<file path="src/rtl/booth_feeder_if.sv">
// booth_feeder_if: operand, multiplier and product handshake bundle for booth_feeder.
interface booth_feeder_if #(parameter int DEPTH = 4);
    logic                   in_valid;
    logic                   in_ready;
    logic [5:0]             in_x;
    logic [5:0]             in_y;
    logic                   mul_start;
    logic [5:0]             mul_x;
    logic [6:0]             mul_y;
    logic                   mul_ready;
    logic [11:0]            mul_p;
    logic                   out_valid;
    logic [11:0]            out_p;
    logic                   out_ready;
    logic                   busy;
    logic [$clog2(DEPTH):0] level;
    modport slave (
        input  in_valid, in_x, in_y, mul_ready, mul_p, out_ready,
        output in_ready, mul_start, mul_x, mul_y, out_valid, out_p, busy, level
    );
    modport master (
        output in_valid, in_x, in_y, mul_ready, mul_p, out_ready,
        input  in_ready, mul_start, mul_x, mul_y, out_valid, out_p, busy, level
    );
endinterface

</file>
<file path="src/rtl/booth_feeder.sv">
// booth_feeder: operand FIFO feeding a Booth multiplier one pair at a time,
// holding each product until downstream takes it.
module booth_feeder #(parameter int DEPTH = 4) (
    input logic           clk,
    input logic           rst_n,
    booth_feeder_if.slave bus
);
    localparam int AW = $clog2(DEPTH);
    localparam int LW = AW + 1;
    typedef enum logic [1:0] {IDLE, LAUNCH, WAIT_BUSY, WAIT_DONE} state_t;
    state_t        state_q;
    logic [11:0]   mem_q [DEPTH];
    logic [AW-1:0] wr_ptr_q, wr_ptr_d, rd_ptr_q, rd_ptr_d;
    logic [LW-1:0] level_q, level_d;
    logic          mul_start_q, out_valid_q;
    logic [5:0]    mul_x_q;
    logic [6:0]    mul_y_q;
    logic [11:0]   out_p_q, head;
    logic          push, pop, launch;
    assign bus.in_ready  = level_q != LW'(DEPTH);
    assign bus.busy      = state_q != IDLE;
    assign bus.level     = level_q;
    assign bus.mul_start = mul_start_q;
    assign bus.mul_x     = mul_x_q;
    assign bus.mul_y     = mul_y_q;
    assign bus.out_valid = out_valid_q;
    assign bus.out_p     = out_p_q;
    assign push   = bus.in_valid && bus.in_ready;
    assign pop    = state_q == LAUNCH;
    assign head   = mem_q[rd_ptr_q];
    // Launch only when the output slot will be free by capture time.
    assign launch = state_q == IDLE && level_q != '0 && bus.mul_ready && (!out_valid_q || bus.out_ready);
    always_comb begin
        wr_ptr_d = push ? wr_ptr_q + AW'(1) : wr_ptr_q;
        rd_ptr_d = pop ? rd_ptr_q + AW'(1) : rd_ptr_q;
        level_d  = level_q + LW'(push) - LW'(pop);
    end
    always_ff @(posedge clk) begin
        if (push) mem_q[wr_ptr_q] <= {bus.in_x, bus.in_y};
    end
    always_ff @(posedge clk or negedge rst_n) begin
        if (!rst_n) begin
            wr_ptr_q <= '0;
            rd_ptr_q <= '0;
            level_q  <= '0;
        end else begin
            wr_ptr_q <= wr_ptr_d;
            rd_ptr_q <= rd_ptr_d;
            level_q  <= level_d;
        end
    end
    always_ff @(posedge clk or negedge rst_n) begin
        if (!rst_n) begin
            state_q     <= IDLE;
            mul_start_q <= 1'b0;
            mul_x_q     <= '0;
            mul_y_q     <= '0;
            out_valid_q <= 1'b0;
            out_p_q     <= '0;
        end else begin
            mul_start_q <= 1'b0;
            if (out_valid_q && bus.out_ready) out_valid_q <= 1'b0;
            case (state_q)
                IDLE: if (launch) begin
                    state_q     <= LAUNCH;
                    mul_start_q <= 1'b1;
                    mul_x_q     <= head[11:6];
                    mul_y_q     <= {head[5:0], 1'b0};
                end
                LAUNCH:    state_q <= WAIT_BUSY;
                WAIT_BUSY: if (!bus.mul_ready) state_q <= WAIT_DONE;
                default: if (bus.mul_ready) begin
                    state_q     <= IDLE;
                    out_p_q     <= bus.mul_p;
                    out_valid_q <= 1'b1;
                end
            endcase
        end
    end
endmodule

</file>
<file path="src/flat_wrapper.sv">
// flat-port wrapper written by rule: the top's interface ports become plain ports
module booth_feeder_flat 
#(parameter int DEPTH = 4)
  (clk, rst_n, bus_in_valid, bus_in_x, bus_in_y, bus_mul_ready, bus_mul_p, bus_out_ready, bus_in_ready, bus_mul_start, bus_mul_x, bus_mul_y, bus_out_valid, bus_out_p, bus_busy, bus_level);
  booth_feeder_if #(.DEPTH(DEPTH)) bus_i ();
  input logic clk;
  input logic rst_n;
  input wire logic [$bits(bus_i.in_valid)-1:0] bus_in_valid;
  input wire logic [$bits(bus_i.in_x)-1:0] bus_in_x;
  input wire logic [$bits(bus_i.in_y)-1:0] bus_in_y;
  input wire logic [$bits(bus_i.mul_ready)-1:0] bus_mul_ready;
  input wire logic [$bits(bus_i.mul_p)-1:0] bus_mul_p;
  input wire logic [$bits(bus_i.out_ready)-1:0] bus_out_ready;
  output wire logic [$bits(bus_i.in_ready)-1:0] bus_in_ready;
  output wire logic [$bits(bus_i.mul_start)-1:0] bus_mul_start;
  output wire logic [$bits(bus_i.mul_x)-1:0] bus_mul_x;
  output wire logic [$bits(bus_i.mul_y)-1:0] bus_mul_y;
  output wire logic [$bits(bus_i.out_valid)-1:0] bus_out_valid;
  output wire logic [$bits(bus_i.out_p)-1:0] bus_out_p;
  output wire logic [$bits(bus_i.busy)-1:0] bus_busy;
  output wire logic [$bits(bus_i.level)-1:0] bus_level;
  assign bus_i.in_valid = bus_in_valid;
  assign bus_i.in_x = bus_in_x;
  assign bus_i.in_y = bus_in_y;
  assign bus_i.mul_ready = bus_mul_ready;
  assign bus_i.mul_p = bus_mul_p;
  assign bus_i.out_ready = bus_out_ready;
  assign bus_in_ready = bus_i.in_ready;
  assign bus_mul_start = bus_i.mul_start;
  assign bus_mul_x = bus_i.mul_x;
  assign bus_mul_y = bus_i.mul_y;
  assign bus_out_valid = bus_i.out_valid;
  assign bus_out_p = bus_i.out_p;
  assign bus_busy = bus_i.busy;
  assign bus_level = bus_i.level;
  booth_feeder #(.DEPTH(DEPTH)) u_core (.clk(clk), .rst_n(rst_n), .bus(bus_i));
endmodule
</file>
<file path="config.mk">
export PLATFORM = asap7
export DESIGN_NAME = booth_feeder_flat
export DESIGN_NICKNAME = d
export VERILOG_FILES = /design/src/rtl/booth_feeder_if.sv /design/src/rtl/booth_feeder.sv /design/src/flat_wrapper.sv
export SDC_FILE = /design/constraint.sdc
export NUM_CORES = 1
export LEC_CHECK = 0
export BUFFER_PORTS_ARGS = -buffer_cell BUFx2_ASAP7_75t_R
export CAP_MARGIN = 20
export CORE_MARGIN = 1.2
export CORE_UTILIZATION = 57
export CORNER = TC
export CTS_CLUSTER_SIZE = 40
export DETAILED_ROUTE_END_ITERATION = 12
export GPL_ROUTABILITY_DRIVEN = 0
export PLACE_DENSITY = 0.93
export SLEW_MARGIN = 20
export SYNTH_ARGS = -nofsm -noshare
export SYNTH_HDL_FRONTEND = slang
export SYNTH_SLANG_ARGS = --single-unit
</file>
<file path="constraint.sdc">
# times in ps, capacitances in fF
create_clock -name clk -period 770 [get_ports clk]
set_clock_uncertainty 5 [all_clocks]
set_input_delay 77 -clock clk [delete_from_list [all_inputs] [get_ports clk]]
set_output_delay 77 -clock clk [all_outputs]
set_load 1 [all_outputs]
</file>
# Yosys cells after proc, flatten, opt, wreduce, memory -nomap -nowiden
# Memory sizes are Yosys's and may differ from the RTL's. A register that Yosys moved wholly into a read port is not among the register bits.
# Index checks and enable logic that the tools add are counted.
word_totals:
  mem_count: 1
  output_inout_bits: 32
  ramBits: 48
  regBits: 23
mem_list:
  columns: ["name", "depth", "word_bits", "read_ports", "rd_ports_with_merged_regs", "wr", "line", "rtl"]
  rows:
  - ["u_core.mem_q", 4, 12, 1, 1, 1, "booth_feeder.sv:12", "logic [11:0] mem_q [DEPTH];"]
classes:
  reduce_logical: 16
  muxes: 11
  addsub: 4
  bitwise: 1
  n_eq_ne: 5
ops:
  columns: ["op", "n"]
  rows:
  - ["2-to-1 mux 1 bit", 7]
  - ["2-to-1 mux 2 bit", 3]
  - ["case mux 2 bit (3 select lines)", 1]
  - ["logical AND 1 bit", 5]
  - ["adder 2 x 1 -> 2 bit, second input constant", 2]
  - ["AND reduction 2 bit", 2]
  - ["nonzero test 4 bit", 1]
  - ["adder 3 x 1 -> 3 bit", 1]
  - ["!= test 3 bit, second input constant", 1]
  - ["AND reduction 3 bit", 1]
  - ["nonzero test 3 bit", 1]
  - ["OR reduction 3 bit", 1]
  - ["subtractor 3 x 1 -> 3 bit", 1]
  - ["equality test 2 x 1 -> 1 bit, second input constant", 1]
  - ["equality test 2 bit, second input constant", 1]
  - ["zero test 1 bit", 2]
  - ["zero test 2 bit", 1]
  - ["!= test 2 x 1 -> 1 bit, second input constant", 1]
  - ["!= test 2 bit, second input constant", 1]
  - ["nonzero test 2 bit", 1]
  - ["logical OR 1 bit", 1]
  - ["NOT 1 bit", 1]

# Logic depth before layout (Yosys ltp)
# Gate-level depths: netlist (run 1).
logic_depth:
  word_depth: 6
  ltp_mapped: 7
  mapped_depth_nobuf: 7

# Worst setup path before layout (run 1)
# OpenSTA, ideal clock, no wires.
synth_timing:
  kind: "register to register"
  from: "register u_core.state_q[0]"
  to: "register u_core.level_q[2], in the netlist u_core.bus.level[2]"
  t_arrival_ps: 265.5
  path_slack_ps: 480.5
  path_stages_with_launch: 8
  setup_ps: 19.0
  cell_sequence: "DFFASRHQNx1 INVx1 AND2x2 XNOR2x2 AND2x2 FAx1 XNOR2x2 XNOR2x2"
synth_via:
  elab_chain_len: 2
synth_rtl:
  columns: ["element", "line", "rtl"]
  rows:
  - ["from (decl)", "booth_feeder.sv:11", "state_t state_q;"]
  - ["from (signal assigned)", "booth_feeder.sv:54", "state_q <= IDLE;"]
  - ["from (signal assigned)", "booth_feeder.sv:65", "state_q <= LAUNCH;"]
  - ["from (signal assigned)", "booth_feeder.sv:70", "LAUNCH: state_q <= WAIT_BUSY;"]
  - ["equality test 2 x 1 -> 1 bit", "booth_feeder.sv:29", "assign pop = state_q == LAUNCH;"]
  - ["subtractor 3 x 1 -> 3 bit", "booth_feeder.sv:36", "level_d = level_q + LW'(push) - LW'(pop);"]
  - ["named net u_core.level_d[2]", "booth_feeder.sv:14", "logic [LW-1:0] level_q, level_d;"]
  - ["to (signal assigned)", "booth_feeder.sv:49", "level_q <= level_d;"]
  - ["to (decl)", "booth_feeder.sv:14", null]
# The timed path passes the listed nets, and every way through them passes these cells.
# A chain may end at the register's enable or synchronous reset.

# Worst setup path after layout (run 1)
layout_timing:
  from: "register u_core.wr_ptr_q[1]"
  to: "memory u_core.mem_q[2][11]"
layout_rtl:
  columns: ["element", "line", "rtl"]
  rows:
  - ["from (decl)", "booth_feeder.sv:13", "logic [AW-1:0] wr_ptr_q, wr_ptr_d, rd_ptr_q, rd_ptr_d;"]
  - ["from (signal assigned)", "booth_feeder.sv:47", "wr_ptr_q <= wr_ptr_d;"]
  - ["to (decl)", "booth_feeder.sv:12", null]
# No word-level cell before the write port.

==> results of run 1 <==
==> final timing paths <==
check,endpoint,cells after the start
max,u_core.mem_q[2][11]$_DFFE_PP_,3
min,u_core.bus.level[0]$_DFF_PN0_,1
max reg2reg,u_core.mem_q[2][11]$_DFFE_PP_,3
min reg2reg,u_core.mem_q[2][7]$_DFFE_PP_,1
max in group asynchronous,u_core.bus.mul_y[4]$_DFFE_PN0P_,1
min in group clk,u_core.mem_q[3][7]$_DFFE_PP_,2
==> registers in the layout, indices dropped and copies added, names as in the netlist <==
signal	count
u_core.bus.level	3
u_core.bus.mul_start	1
u_core.bus.mul_x	6
u_core.bus.mul_y	6
u_core.bus.out_p	12
u_core.bus.out_valid	1
u_core.mem_q	48
u_core.rd_ptr_q	2
u_core.state_q	2
u_core.wr_ptr_q	2
==> final cells by class <==
class                      instances  area (um2)  share of cell area [%]
sequential                        83        27.3                    44.4
clock buffer                      12        1.05                    1.71
timing repair buffer              60        4.39                    7.14
clock inverter                     4       0.292                   0.475
tap                               70        2.04                    3.32
multi-input combinational        224        21.5                    35.0
inverter                          75        3.30                    5.36
tie                               36        1.57                    2.56
==> routing by layer <==
layer,wire (um),up-vias
M1,-,1421
M2,340,1980
M3,482,252
M4,99,51
M5,50,0
M6,0,0
M7,0,-
==> cell usage in the layout (no fill, tap or decap) <==
master                   count
OA211x2_ASAP7_75t_R         28
AND3x1_ASAP7_75t_R          25
XNOR2x2_ASAP7_75t_R          7
TIELOx1_ASAP7_75t_R          1
INVx2_ASAP7_75t_R            1
NAND2x1_ASAP7_75t_R         28
NAND2x2_ASAP7_75t_R          1
OR3x1_ASAP7_75t_R           14
NOR2x1_ASAP7_75t_R          25
DFFASRHQNx1_ASAP7_75t_R     35
DFFHQNx1_ASAP7_75t_R        48
OA21x2_ASAP7_75t_R          14
BUFx2_ASAP7_75t_R           69
OR4x1_ASAP7_75t_R            1
BUFx4f_ASAP7_75t_R           1
INVx1_ASAP7_75t_R           74
INVx3_ASAP7_75t_R            4
BUFx3_ASAP7_75t_R            1
TIEHIx1_ASAP7_75t_R         35
BUFx10_ASAP7_75t_R           1
FAx1_ASAP7_75t_R             1
OR2x2_ASAP7_75t_R            2
AO21x2_ASAP7_75t_R           7
AND2x2_ASAP7_75t_R          17
AOI21x1_ASAP7_75t_R          1
XOR2x2_ASAP7_75t_R           1
AO21x1_ASAP7_75t_R          52
==> worst max-delay path: cells and delay by family, from the launching register on <==
family	cells	cell delay (ps)
compound gates	1	35
flops	1	123
simple gates	1	85
buf+inv	1	83
==> power by group <==
| group | switching, mW | internal (mW) |
|---|---|---|
| combinational | 0.119 | 0.145 |
| sequential | 0.0503 | 0.233 |
| clock | 0.0430 | 0.0229 |
==> kinds of logic after synthesis <==
| family | share of synthesized area (%) |
|---|---|
| simple gates | 18.2 |
| compound gates | 18.5 |
| buf+inv | 10.5 |
| flops | 49.9 |
| xor+xnor | 2.35 |
| other cells | 0.160 |
| fa+ha+maj | 0.374 |
==> through the flow <==
step	hold slack, ps	area (um2)	instances	setup slack (ps)
after global placement	49.0	60.1	548	431
after detailed placement	49.8	60.1	548	430
final	22.2	61.4	564	419
after global routing	19.0	61.4	564	411
after CTS	23.0	61.4	564	425
after floorplan	47.3	56.1	443	481
==> insert_results.sql, run 1 <==
INSERT INTO impl_metrics (metric_group, metric, value, unit) VALUES
('global_route', 'globalRouteOverflowTotal', '0', ''),
('cts', 'tritoncts', 'built', ''),
('critical_path', 'path_cells', 'INVx1 > NAND2x1 > AO21x1', ''),
('synth', 'synth_top_cell_area_share', '25.6', '%'),
('global_route', 'grt_pass1_wl', '1.58', 'mm'),
('synth', 'post-synth-top-count-cell', 'INVx1_ASAP7_75t_R', ''),
('job', 'maxCapViolCount', '0', ''),
('synth', 'synthTopCellsByArea', 'DFFHQNx1_ASAP7_75t_R 26%, DFFASRHQNx1_ASAP7_75t_R 24%, AO21x1_ASAP7_75t_R 8.3%, OA211x2_ASAP7_75t_R 6.0%, INVx1_ASAP7_75t_R 5.9%', ''),
('routing', 'postRouteAntennaNets', '0', ''),
('global_route', 'grt.m2_usage', '18.1', '%'),
('pwr', 'power.density', '9990', 'nW/um2'),
('final_layout', 'num_antenna_cells', '0', ''),
('synth', 'yosys.area.top_type', 'DFFHQNx1_ASAP7_75t_R', ''),
('synth', 'synthArstFlopShare', '42.2', '%'),
('cts', 'clock_tree.htree_level_count', '3', ''),
('cts', 'numCtsBuffers', '9', ''),
('global_route', 'global_route.usage.m3', '16.4', '%'),
('routing', 'drt-vias-per-instance', '6.57', ''),
('floorplan', 'design.core.area', '91.9', 'um2'),
('critical_path', 'worstPathArrival', '398', 'ps'),
('critical_path', 'worst_setup_path_startpoint', 'u_core.wr_ptr_q[1]$_DFFE_PN0P_', ''),
('timing', 'finalWorstPathRequiredPeriod', '351', 'ps'),
('cts', 'clock_tree.root_cell', 'BUFx2_ASAP7_75t_R', ''),
('timing', 'post-route-period-util', '45.5', '%'),
('final_layout', 'utilization', '66.9', '%'),
('final_layout', 'syn_to_final_growth', '12.5', '%'),
('synth', 'synth.lib_cells_used.distinct', '26', ''),
('cts', 'clkSinkCount', '83', ''),
('timing', 'final_hold_viol_count', '0', ''),
('synth', 'synth_seq_area_share', '49.9', '%'),
('floorplan', 'design.die.area', '148', 'um2'),
('placement', 'portBuffers', '59', ''),
('global_route', 'global_route.peak_usage_layer', 'M2', ''),
('critical_path', 'critPathMaxStageDelay', '123', 'ps'),
('outcome', 'run_status', 'completed', ''),
('floorplan', 'die_y', '12.2', 'um'),
('timing', 'setup-violations-final', '0', ''),
('min_path', 'hold_path.class', 'input port to asynchronous set/reset pin', ''),
('routing', 'vias', '3704', ''),
('floorplan', 'die-width', '12.2', 'um'),
('routing', 'drt_iter0_drc', '103', ''),
('global_route', 'globalRoutem4Util', '1.81', '%'),
('critical_path', 'cp-end-kind', 'flop', ''),
('pwr', 'vdd_drop_max', '2.79', 'mV'),
('timing', 'maxSlewViolCount', '0', ''),
('timing', 'relSlewSlack', '43.7', '%'),
('cts', 'cts_repair_resize_count', '0', ''),
('cts', 'insertion_delay', '67', 'ps'),
('placement', 'detailedPlacementHpwl', '694', 'um'),
('synth', 'ys.flop_type', 'DFFHQNx1_ASAP7_75t_R', ''),
('synth', 'yosysWarningCount', '1', ''),
('critical_path', 'timing.setup.critical_path_class', 'flop to flop', ''),
('critical_path', 'critical_path_fanouts_max', '17', ''),
('routing', 'totalWireLength', '972', 'um'),
('critical_path', 'setup.reg_to_reg.worst_slack', '419', 'ps'),
('critical_path', 'cpMaxStageDelayCell', 'DFFASRHQNx1_ASAP7_75t_R', ''),
('floorplan', 'design.portCount', '61', ''),
('timing', 'rsz_0062_raised_after_global_routing', 'false', ''),
('cts', 'max-clock-path-buffers', '2', ''),
('cts', 'clk_pin_slew_worst_paths', '41', 'ps'),
('timing', 'fmax', '2.85', 'GHz'),
('routing', 'drc', '0', ''),
('final_layout', 'final_nets', '519', ''),
('global_route', 'grt_start_max_net_pins', '36', ''),
('timing', 'worstMarginPinSlew', '180', 'ps'),
('timing', 'totalNegativeSetupSlack', '0', 'ps'),
('final_layout', 'final_layout_size_suffix_gt1_share', '31.2', '%'),
('synth', 'synth.top_cells.by_count', '74 x INVx1_ASAP7_75t_R, 52 x AO21x1_ASAP7_75t_R, 48 x DFFHQNx1_ASAP7_75t_R', ''),
('global_route', 'first_global_vias', '3401', ''),
('pwr', 'total_power', '0.614', 'mW'),
('global_route', 'grtUsageTotal', '8.08', '%');
(Power assumes the default switching activity.)
==> inputs of run 2 (changes only) <==
- ABC_AREA: not set -> 1
- PLACE_DENSITY: 0.93 -> 0.92
- clock period: 770 -> 360 ps (I/O delays scaled with it)
==> run 2 against run 1 <==
- largest cell class is now multi-input gates
- sequential share of layout area fell by 8.4 points
- area after synthesis grew 18%
- via count increased by 17%
- wire length rose by 19%
- die area is 15% higher
- total power increased by 150%
- utilization is 2.9 points higher
- first-iteration DRC count down 3.9%
- sequential power up 100%
==> insert_results.sql, run 2 <==
INSERT INTO impl_metrics (metric_group, metric, value, unit) VALUES
('outcome', 'run_status', 'completed', ''),
('global_route', 'grt_pass1_wl', '1.90', 'mm'),
('synth', 'post-synth-top-count-cell', 'INVx1_ASAP7_75t_R', ''),
('routing', 'totalWireLength', '1.15', 'mm'),
('synth', 'postSynthCellCount', '490', ''),
('routing', 'detailroute.wirelength.m4', '123', 'um'),
('timing', 'final_hold_viol_count', '0', ''),
('placement', 'placedInstanceArea', '71.1', 'um2'),
('synth', 'synth.ff_latch_count', '83', ''),
('synth', 'post_synth_fa_ha_maj_area_fraction', '0.316', '%'),
('global_route', 'grtUsageTotal', '8.67', '%'),
('final_layout', 'stdcell_area', '75.8', 'um2'),
('critical_path', 'worst_setup_path_startpoint', 'u_core.bus.level[1]$_DFF_PN0_', ''),
('synth', 'synthTopCellsByArea', 'DFFHQNx1_ASAP7_75t_R 22%, DFFASRHQNx1_ASAP7_75t_R 21%, OAI21x1_ASAP7_75t_R 18%, NAND2x1_ASAP7_75t_R 8.0%, INVx1_ASAP7_75t_R 6.8%', ''),
('final_layout', 'layout.cells.most_common_list', '116 x BUFx2_ASAP7_75t_R, 100 x INVx1_ASAP7_75t_R, 98 x OAI21x1_ASAP7_75t_R, 59 x NAND2x1_ASAP7_75t_R, 48 x DFFHQNx1_ASAP7_75t_R', ''),
('synth', 'xor_xnor_fraction_of_synth_area', '1.99', '%'),
('floorplan', 'floorplan.rows', '38', ''),
('critical_path', 'cp-end-kind', 'flop', ''),
('final_layout', 'largest_register_ffs', '48', ''),
('critical_path', 'reg2reg_depth', '5', ''),
('floorplan', 'die_y', '13.0', 'um'),
('timing', 'rsz_0062_raised_after_global_routing', 'false', ''),
('cts', 'clk_pin_slew_worst_paths', '39', 'ps'),
('cts', 'tritoncts', 'built', ''),
('synth', 'main_combinational_cell_family_by_area_after_synthesis', 'compound AO/OA/AOI/OAI gates', ''),
('min_path', 'timing.hold.worst.start', 'bus_in_y[2]', ''),
('critical_path', 'cpMaxStageDelayCell', 'DFFASRHQNx1_ASAP7_75t_R', ''),
('cts', 'clock_tree.htree_level_count', '3', ''),
('timing', 'finalWorstPathRequiredPeriod', '303', 'ps'),
('cts', 'insertion_delay', '67', 'ps'),
('timing', 'hold_ws', '4.78', 'ps'),
('timing', 'maxSlewViolCount', '0', ''),
('global_route', 'globalRouteOverflowTotal', '0', ''),
('synth', 'synth_seq_area_share', '42.2', '%'),
('floorplan', 'design.portCount', '61', ''),
('critical_path', 'worstPathArrival', '348', 'ps'),
('critical_path', 'worst_path_most_repeated_cell', 'OAI21x1_ASAP7_75t_R', ''),
('synth', 'synth_compound_gate_area_share', '24.4', '%'),
('routing', 'vias', '4347', ''),
('timing', 'worstMarginPinSlew', '170', 'ps'),
('timing', 'setup-violations-final', '0', ''),
('pwr', 'power.density', '20000', 'nW/um2'),
('routing', 'drc', '0', ''),
('critical_path', 'rr_endpoint', 'u_core.mem_q[1][5]$_DFFE_PP_', ''),
('placement', 'dp_slack', '65.7', 'ps'),
('timing', 'post-route-period-util', '84.1', '%'),
('floorplan', 'design.die.area', '170', 'um2'),
('critical_path', 'timing.setup.critical_path_class', 'flop to flop', ''),
('synth', 'synth.top_cells.by_count', '100 x INVx1_ASAP7_75t_R, 98 x OAI21x1_ASAP7_75t_R, 59 x NAND2x1_ASAP7_75t_R', ''),
('synth', 'ys.flop_type', 'DFFHQNx1_ASAP7_75t_R', ''),
('global_route', 'global_route.usage.m3', '18.8', '%'),
('final_layout', 'syn_to_final_growth', '17.3', '%'),
('synth', 'synthArstFlopShare', '42.2', '%'),
('synth', 'yosysWarningCount', '1', ''),
('min_path', 'hold_path_end', 'u_core.mem_q[0][2]$_DFFE_PP_', ''),
('synth', 'synth_top_cell_area_share', '21.7', '%'),
('floorplan', 'die-width', '13.0', 'um'),
('job', 'maxCapViolCount', '0', ''),
('floorplan', 'initial_utilization', '59.5', '%'),
('global_route', 'globalRoutem4Util', '2.30', '%'),
('final_layout', 'final_layout_size_suffix_gt1_share', '26.9', '%'),
('timing', 'fmax', '3.30', 'GHz'),
('min_path', 'hold_path.class', 'input port to flop', ''),
('final_layout', 'leading_cell_type_in_the_layout_fill_and_taps_excluded', 'BUFx2_ASAP7_75t_R', ''),
('critical_path', 'setup.reg_to_reg.worst_slack', '57', 'ps'),
('routing', 'm2Wirelength', '399', 'um'),
('critical_path', 'critical_path_fanouts_max', '14', ''),
('synth', 'fraction_of_the_mapped_netlist_area_in_simple_logic_gates', '20.6', '%'),
('global_route', 'global_route.peak_usage_layer', 'M3', ''),
('global_route', 'grt_start_max_net_pins', '31', ''),
('final_layout', 'utilization', '69.8', '%'),
('cts', 'clock_tree.root_cell', 'BUFx2_ASAP7_75t_R', ''),
('routing', 'drt-vias-per-instance', '6.21', ''),
('routing', 'postRouteAntennaNets', '0', ''),
('synth', 'synth.lib_cells_used.distinct', '25', ''),
('routing', 'detailroute.wirelength.m3', '593', 'um'),
('timing', 'finalWorstSetupSlack', '57.4', 'ps'),
('cts', 'max-clock-path-buffers', '2', ''),
('placement', 'detailedPlacementHpwl', '825', 'um'),
('global_route', 'first_global_vias', '4168', ''),
('pwr', 'p_leak', '50.5', 'nW'),
('cts', 'numCtsBuffers', '9', ''),
('global_route', 'grt.m2_usage', '18.5', '%'),
('synth', 'yosys.area.top_type', 'DFFHQNx1_ASAP7_75t_R', ''),
('cts', 'clkSinkCount', '83', ''),
('final_layout', 'num_antenna_cells', '0', ''),
('final_layout', 'largest_reg_by_ff_count', 'u_core.mem_q', ''),
('critical_path', 'cp-start-kind', 'flop', ''),
('placement', 'portBuffers', '59', ''),
('synth', 'syn-cell-area', '64.6', 'um2'),
('critical_path', 'critPathMaxStageDelay', '87', 'ps'),
('timing', 'relSlewSlack', '47.0', '%'),
('final_layout', 'final_nets', '649', ''),
('routing', 'dr.pass1.iters', '3', ''),
('floorplan', 'design.core.area', '109', 'um2'),
('routing', 'drt_iter0_drc', '99', ''),
('routing', 'wire_per_inst', '1.65', 'um'),
('critical_path', 'worstPathRequired', '406', 'ps'),
('critical_path', 'launching_point_of_the_worst_reg2reg_path', 'u_core.bus.level[1]$_DFF_PN0_', ''),
('timing', 'totalNegativeSetupSlack', '0', 'ps'),
('critical_path', 'path_cells', 'NAND2x1 > OAI21x1 > NOR2x2 > NAND2x2 > OAI21x1', ''),
('min_path', 'min_path_cells', '4', ''),
('synth', 'synthesis.area_per_instance', '0.132', 'um2'),
('pwr', 'vdd_drop_max', '13.1', 'mV');
run 2: changes by cell type after synthesis, sizes merged, moves of 13 or more:
| cell | change |
|---|---|
| AND3 | -24 |
| AO21 | -46 |
| INV | +26 |
| NAND2 | +31 |
| NAND3 | +25 |
| OA211 | -28 |
| OAI21 | +98 |
| OR3 | -13 |
run 2: cells by family (layout without fill, tap and decap cells):
group	count (synthesis)	count (layout)
AOI/OAI and AO/OA	137	137
xor gates and xnor gates	8	8
adders and majority gates	1	1
buffers and inverters	130	230
DFF	83	83
other	2	36
and+or+nand+nor	129	129
run 2: worst max-delay path by stage:
stage | endpoint | slack [ps] | cells past startpoint
floorplan | u_core.bus.level[2]$_DFF_PN0_ | 90 | 6
global placement | u_core.mem_q[1][1]$_DFFE_PP_ | 72 | 5
detailed placement | u_core.mem_q[1][5]$_DFFE_PP_ | 66 | 5
CTS | u_core.mem_q[1][5]$_DFFE_PP_ | 59 | 5
global route | u_core.mem_q[1][5]$_DFFE_PP_ | 49 | 5
finish | u_core.mem_q[1][5]$_DFFE_PP_ | 57 | 5
run 2: cell type report:
class | count | area [um2]
flip-flops and latches | 83 | 27.3
clock inverters | 3 | 0.262
well taps | 76 | 2.22
repair buffers | 113 | 8.41
multi-input cells | 275 | 30.5
inverters | 101 | 4.43
fillers | 488 | 32.8
tie cells | 36 | 1.57
clock buffers | 13 | 1.09
run 2: worst max-delay path: cells and delay by family, from the launching register on:
family / cells / cell delay [ps]
flip-flops: 1 / 87
AND/OR/NAND/NOR: 3 / 137
AO/OA/AOI/OAI: 2 / 51
run 2: power breakdown:
part | total, mW | switching, mW | leakage [nW] | internal [mW]
combinational | 0.804 | 0.487 | 32.1 | 0.317
clock | 0.142 | 0.0930 | 1.43 | 0.0487
sequential | 0.573 | 0.0917 | 16.9 | 0.482
total | 1.52 | 0.672 | 50.5 | 0.848
run 2: what timing repair did:
item | CTS | global route
hold buffers | 43 | 3
gates resized for setup | 0 | 0
hold endpoints to repair | 98 | 4
setup buffers | 0 | 0
run 2: per-stage QoR:
step | instances | power (mW)
6_report | 700 | 1.52
5_1_grt | 700 | 1.58
3_3_place_gp | 638 | 1.36
2_1_floorplan | 524 | 1.27
4_1_cts | 697 | 1.52
3_5_place_dp | 638 | 1.38
run 2: layer usage:
| metal | up-vias | part of all wire, % |
|---|---|---|
| M1 | 1737 | - |
| M2 | 2337 | 35 |
| M3 | 240 | 51 |
| M4 | 33 | 11 |
| M5 | 0 | 3.2 |
| M6 | 0 | 0 |
| M7 | - | 0 |
==> inputs of run 3 (changes only) <==
- CORE_UTILIZATION: 57 -> 53
- PLACE_DENSITY: 0.92 -> 0.9
- clock period: 360 -> 265 ps (I/O delays scaled with it)
==> run 3 against run 2 <==
- sequential power up 35%
- setup slack got worse by 53 ps
- sequential share of layout area is 1.4 points lower
- critical path depth up 1
- clock power grew 73%
- cell count up 3.3%
- fmax is 16% higher
- via count grew 3.1%
- combinational power rose by 48%
- hold slack worse by 2.8 ps
- register-to-register slack worse by 53 ps
- critical endpoint is now u_core.bus.level[2]$_DFF_PN0_
==> insert_results.sql, run 3 (synthesis results as in run 2) <==
INSERT INTO impl_metrics (metric_group, metric, value, unit) VALUES
('global_route', 'grt_start_max_net_pins', '27', ''),
('routing', 'totalWireLength', '1.21', 'mm'),
('pwr', 'p_int', '1.28', 'mW'),
('pwr', 'power_frac_comb', '54.0', '%'),
('pwr', 'vdd_drop_max', '17.0', 'mV'),
('cts', 'tritoncts', 'built', ''),
('pwr', 'power.switching_fraction', '42.0', '%'),
('floorplan', 'design.portCount', '61', ''),
('global_route', 'first_global_vias', '4299', ''),
('pwr', 'net_sw_power', '0.928', 'mW'),
('timing', 'fmax', '3.83', 'GHz'),
('pwr', 'p_leak', '55.3', 'nW'),
('critical_path', 'timing.setup.critical_path_class', 'flop to flop', ''),
('floorplan', 'die_y', '13.4', 'um'),
('min_path', 'hold_path.class', 'input port to asynchronous set/reset pin', ''),
('routing', 'drt_iter0_drc', '41', ''),
('cts', 'insertion_delay', '64', 'ps'),
('placement', 'detailedPlacementHpwl', '875', 'um'),
('placement', 'dp_slack', '7.11', 'ps'),
('final_layout', 'num_antenna_cells', '0', ''),
('cts', 'clock_tree.root_cell', 'BUFx4_ASAP7_75t_R', ''),
('job', 'maxCapViolCount', '0', ''),
('final_layout', 'leading_cell_type_in_the_layout_fill_and_taps_excluded', 'BUFx2_ASAP7_75t_R', ''),
('cts', 'numCtsBuffers', '9', ''),
('final_layout', 'layout.cells.most_common_list', '106 x BUFx2_ASAP7_75t_R, 100 x INVx1_ASAP7_75t_R, 98 x OAI21x1_ASAP7_75t_R, 59 x NAND2x1_ASAP7_75t_R, 48 x DFFHQNx1_ASAP7_75t_R', ''),
('final_layout', 'finalNonFillerCells', '723', ''),
('floorplan', 'floorplan.rows', '40', ''),
('timing', 'relSlewSlack', '66.8', '%'),
('critical_path', 'setup.reg_to_reg.worst_slack', '4', 'ps'),
('critical_path', 'reg2reg_depth', '6', ''),
('pwr', 'share_clk_of_total_power', '11.1', '%'),
('cts', 'max-clock-path-buffers', '2', ''),
('final_layout', 'syn_to_final_growth', '21.9', '%'),
('placement', 'portBuffers', '59', ''),
('cts', 'clkSinkCount', '83', ''),
('routing', 'wire_per_inst', '1.67', 'um'),
('floorplan', 'die-width', '13.4', 'um'),
('critical_path', 'worstPathRequired', '309', 'ps'),
('cts', 'clk_pin_slew_worst_paths', '23', 'ps'),
('global_route', 'grtUsageTotal', '8.49', '%'),
('outcome', 'run_status', 'completed', ''),
('final_layout', 'final_nets', '668', ''),
('routing', 'vias', '4480', ''),
('routing', 'dr.pass1.iters', '4', ''),
('routing', 'drc', '0', ''),
('timing', 'maxSlewViolCount', '0', ''),
('floorplan', 'design.core.area', '118', 'um2'),
('routing', 'drt-vias-per-instance', '6.20', ''),
('critical_path', 'launching_point_of_the_worst_reg2reg_path', 'u_core.bus.level[2]$_DFF_PN0_', ''),
('timing', 'post-route-period-util', '98.5', '%'),
('pwr', 'power.sequential.fraction', '34.9', '%'),
('final_layout', 'area.sequential', '27.3', 'um2'),
('final_layout', 'largest_register_ffs', '48', ''),
('critical_path', 'worstPathArrival', '305', 'ps'),
('critical_path', 'rr_endpoint', 'u_core.bus.level[2]$_DFF_PN0_', ''),
('timing', 'worstMarginPinSlew', '106', 'ps'),
('timing', 'final_hold_viol_count', '0', ''),
('final_layout', 'final_layout_size_suffix_gt1_share', '29.1', '%'),
('final_layout', 'fill_cells', '551', ''),
('floorplan', 'design.die.area', '181', 'um2'),
('critical_path', 'cp-start-kind', 'flop', ''),
('timing', 'setup-violations-final', '0', ''),
('cts', 'clock_tree.htree_level_count', '3', ''),
('global_route', 'globalRouteOverflowTotal', '0', ''),
('floorplan', 'initial_utilization', '54.6', '%'),
('final_layout', 'largest_reg_by_ff_count', 'u_core.mem_q', ''),
('placement', 'placedCellCount', '661', ''),
('pwr', 'power.density', '28000', 'nW/um2'),
('critical_path', 'cp-end-kind', 'flop', ''),
('final_layout', 'multi_input_comb_area', '30.6', 'um2'),
('routing', 'postRouteAntennaNets', '0', ''),
('critical_path', 'critical_path_fanouts_max', '4', ''),
('timing', 'finalWorstSetupSlack', '3.86', 'ps'),
('timing', 'finalWorstPathRequiredPeriod', '261', 'ps'),
('global_route', 'grt_pass1_wl', '2.01', 'mm');
[run 3: worst max-delay path by stage]
| stage | start | to | slack, ps |
|---|---|---|---|
| detailed placement | u_core.bus.level[2]$_DFF_PN0_ | u_core.bus.level[2]$_DFF_PN0_ | 7 |
| CTS | u_core.bus.level[2]$_DFF_PN0_ | u_core.bus.level[2]$_DFF_PN0_ | 4 |
| floorplan | u_core.bus.level[1]$_DFF_PN0_ | u_core.bus.level[2]$_DFF_PN0_ | -3 |
| finish | u_core.bus.level[2]$_DFF_PN0_ | u_core.bus.level[2]$_DFF_PN0_ | 4 |
| global placement | u_core.state_q[0]$_DFFE_PN0P_ | u_core.bus.level[2]$_DFF_PN0_ | 13 |
| global route | u_core.bus.level[2]$_DFF_PN0_ | u_core.bus.level[2]$_DFF_PN0_ | -3 |
[run 3: area by class of cell]
type	instances	share of cell area [%]
sequential	83	34.6
tap	80	2.96
clock buffer	16	2.41
inverter	101	5.63
timing repair buffer	132	13.6
tie	36	2.00
multi-input combinational	275	38.8
[run 3: routing by layer]
layer,vias up,track usage (%),wire [um]
M7,-,0,0
M6,0,0,0
M5,0,2.35,34
M4,43,1.91,117
M3,253,18.2,618
M2,2409,18.7,438
M1,1775,-,-
[run 3: power groups by stage]
stage | sequential, mW | clock (mW) | combinational [mW]
floorplan | 0.768 | 0 | 0.956
CTS | 0.771 | 0.248 | 1.19
global route | 0.782 | 0.259 | 1.26
finish | 0.771 | 0.246 | 1.19
detailed placement | 0.787 | 0 | 1.17
global placement | 0.781 | 0 | 1.15
[run 3: critical path, cell delays in order, from the launching register on]
cell	delay, ps
DFFASRHQNx1_ASAP7_75t_R	79
INVx1_ASAP7_75t_R	31
AOI21x1_ASAP7_75t_R	21
AND2x4_ASAP7_75t_R	25
FAx1_ASAP7_75t_R	22
XOR2x2_ASAP7_75t_R	32
XOR2x2_ASAP7_75t_R	32
[run 3: through the flow]
stage                     utilization, %  hold slack, ps  cell area [um2]  setup TNS [ps]  power, mW
after floorplan                        -           0.337             66.1           -3.08       1.72
after global placement              62.0            39.4             73.4               0       1.93
after detailed placement            62.0            40.2             73.4               0       1.96
after CTS                           66.3            1.12             78.5               0       2.21
after global routing                66.5           0.998             78.8           -2.54       2.30
final                               66.5            1.95             78.8               0       2.21
[run 3: what timing repair did]
item / 4_1_cts / 5_1_grt
hold buffers: 44 / 0
setup endpoints to repair: 0 / 1
resized for setup: 0 / 1
setup buffers: 0 / 2
endpoints found under the hold margin: 97 / 0
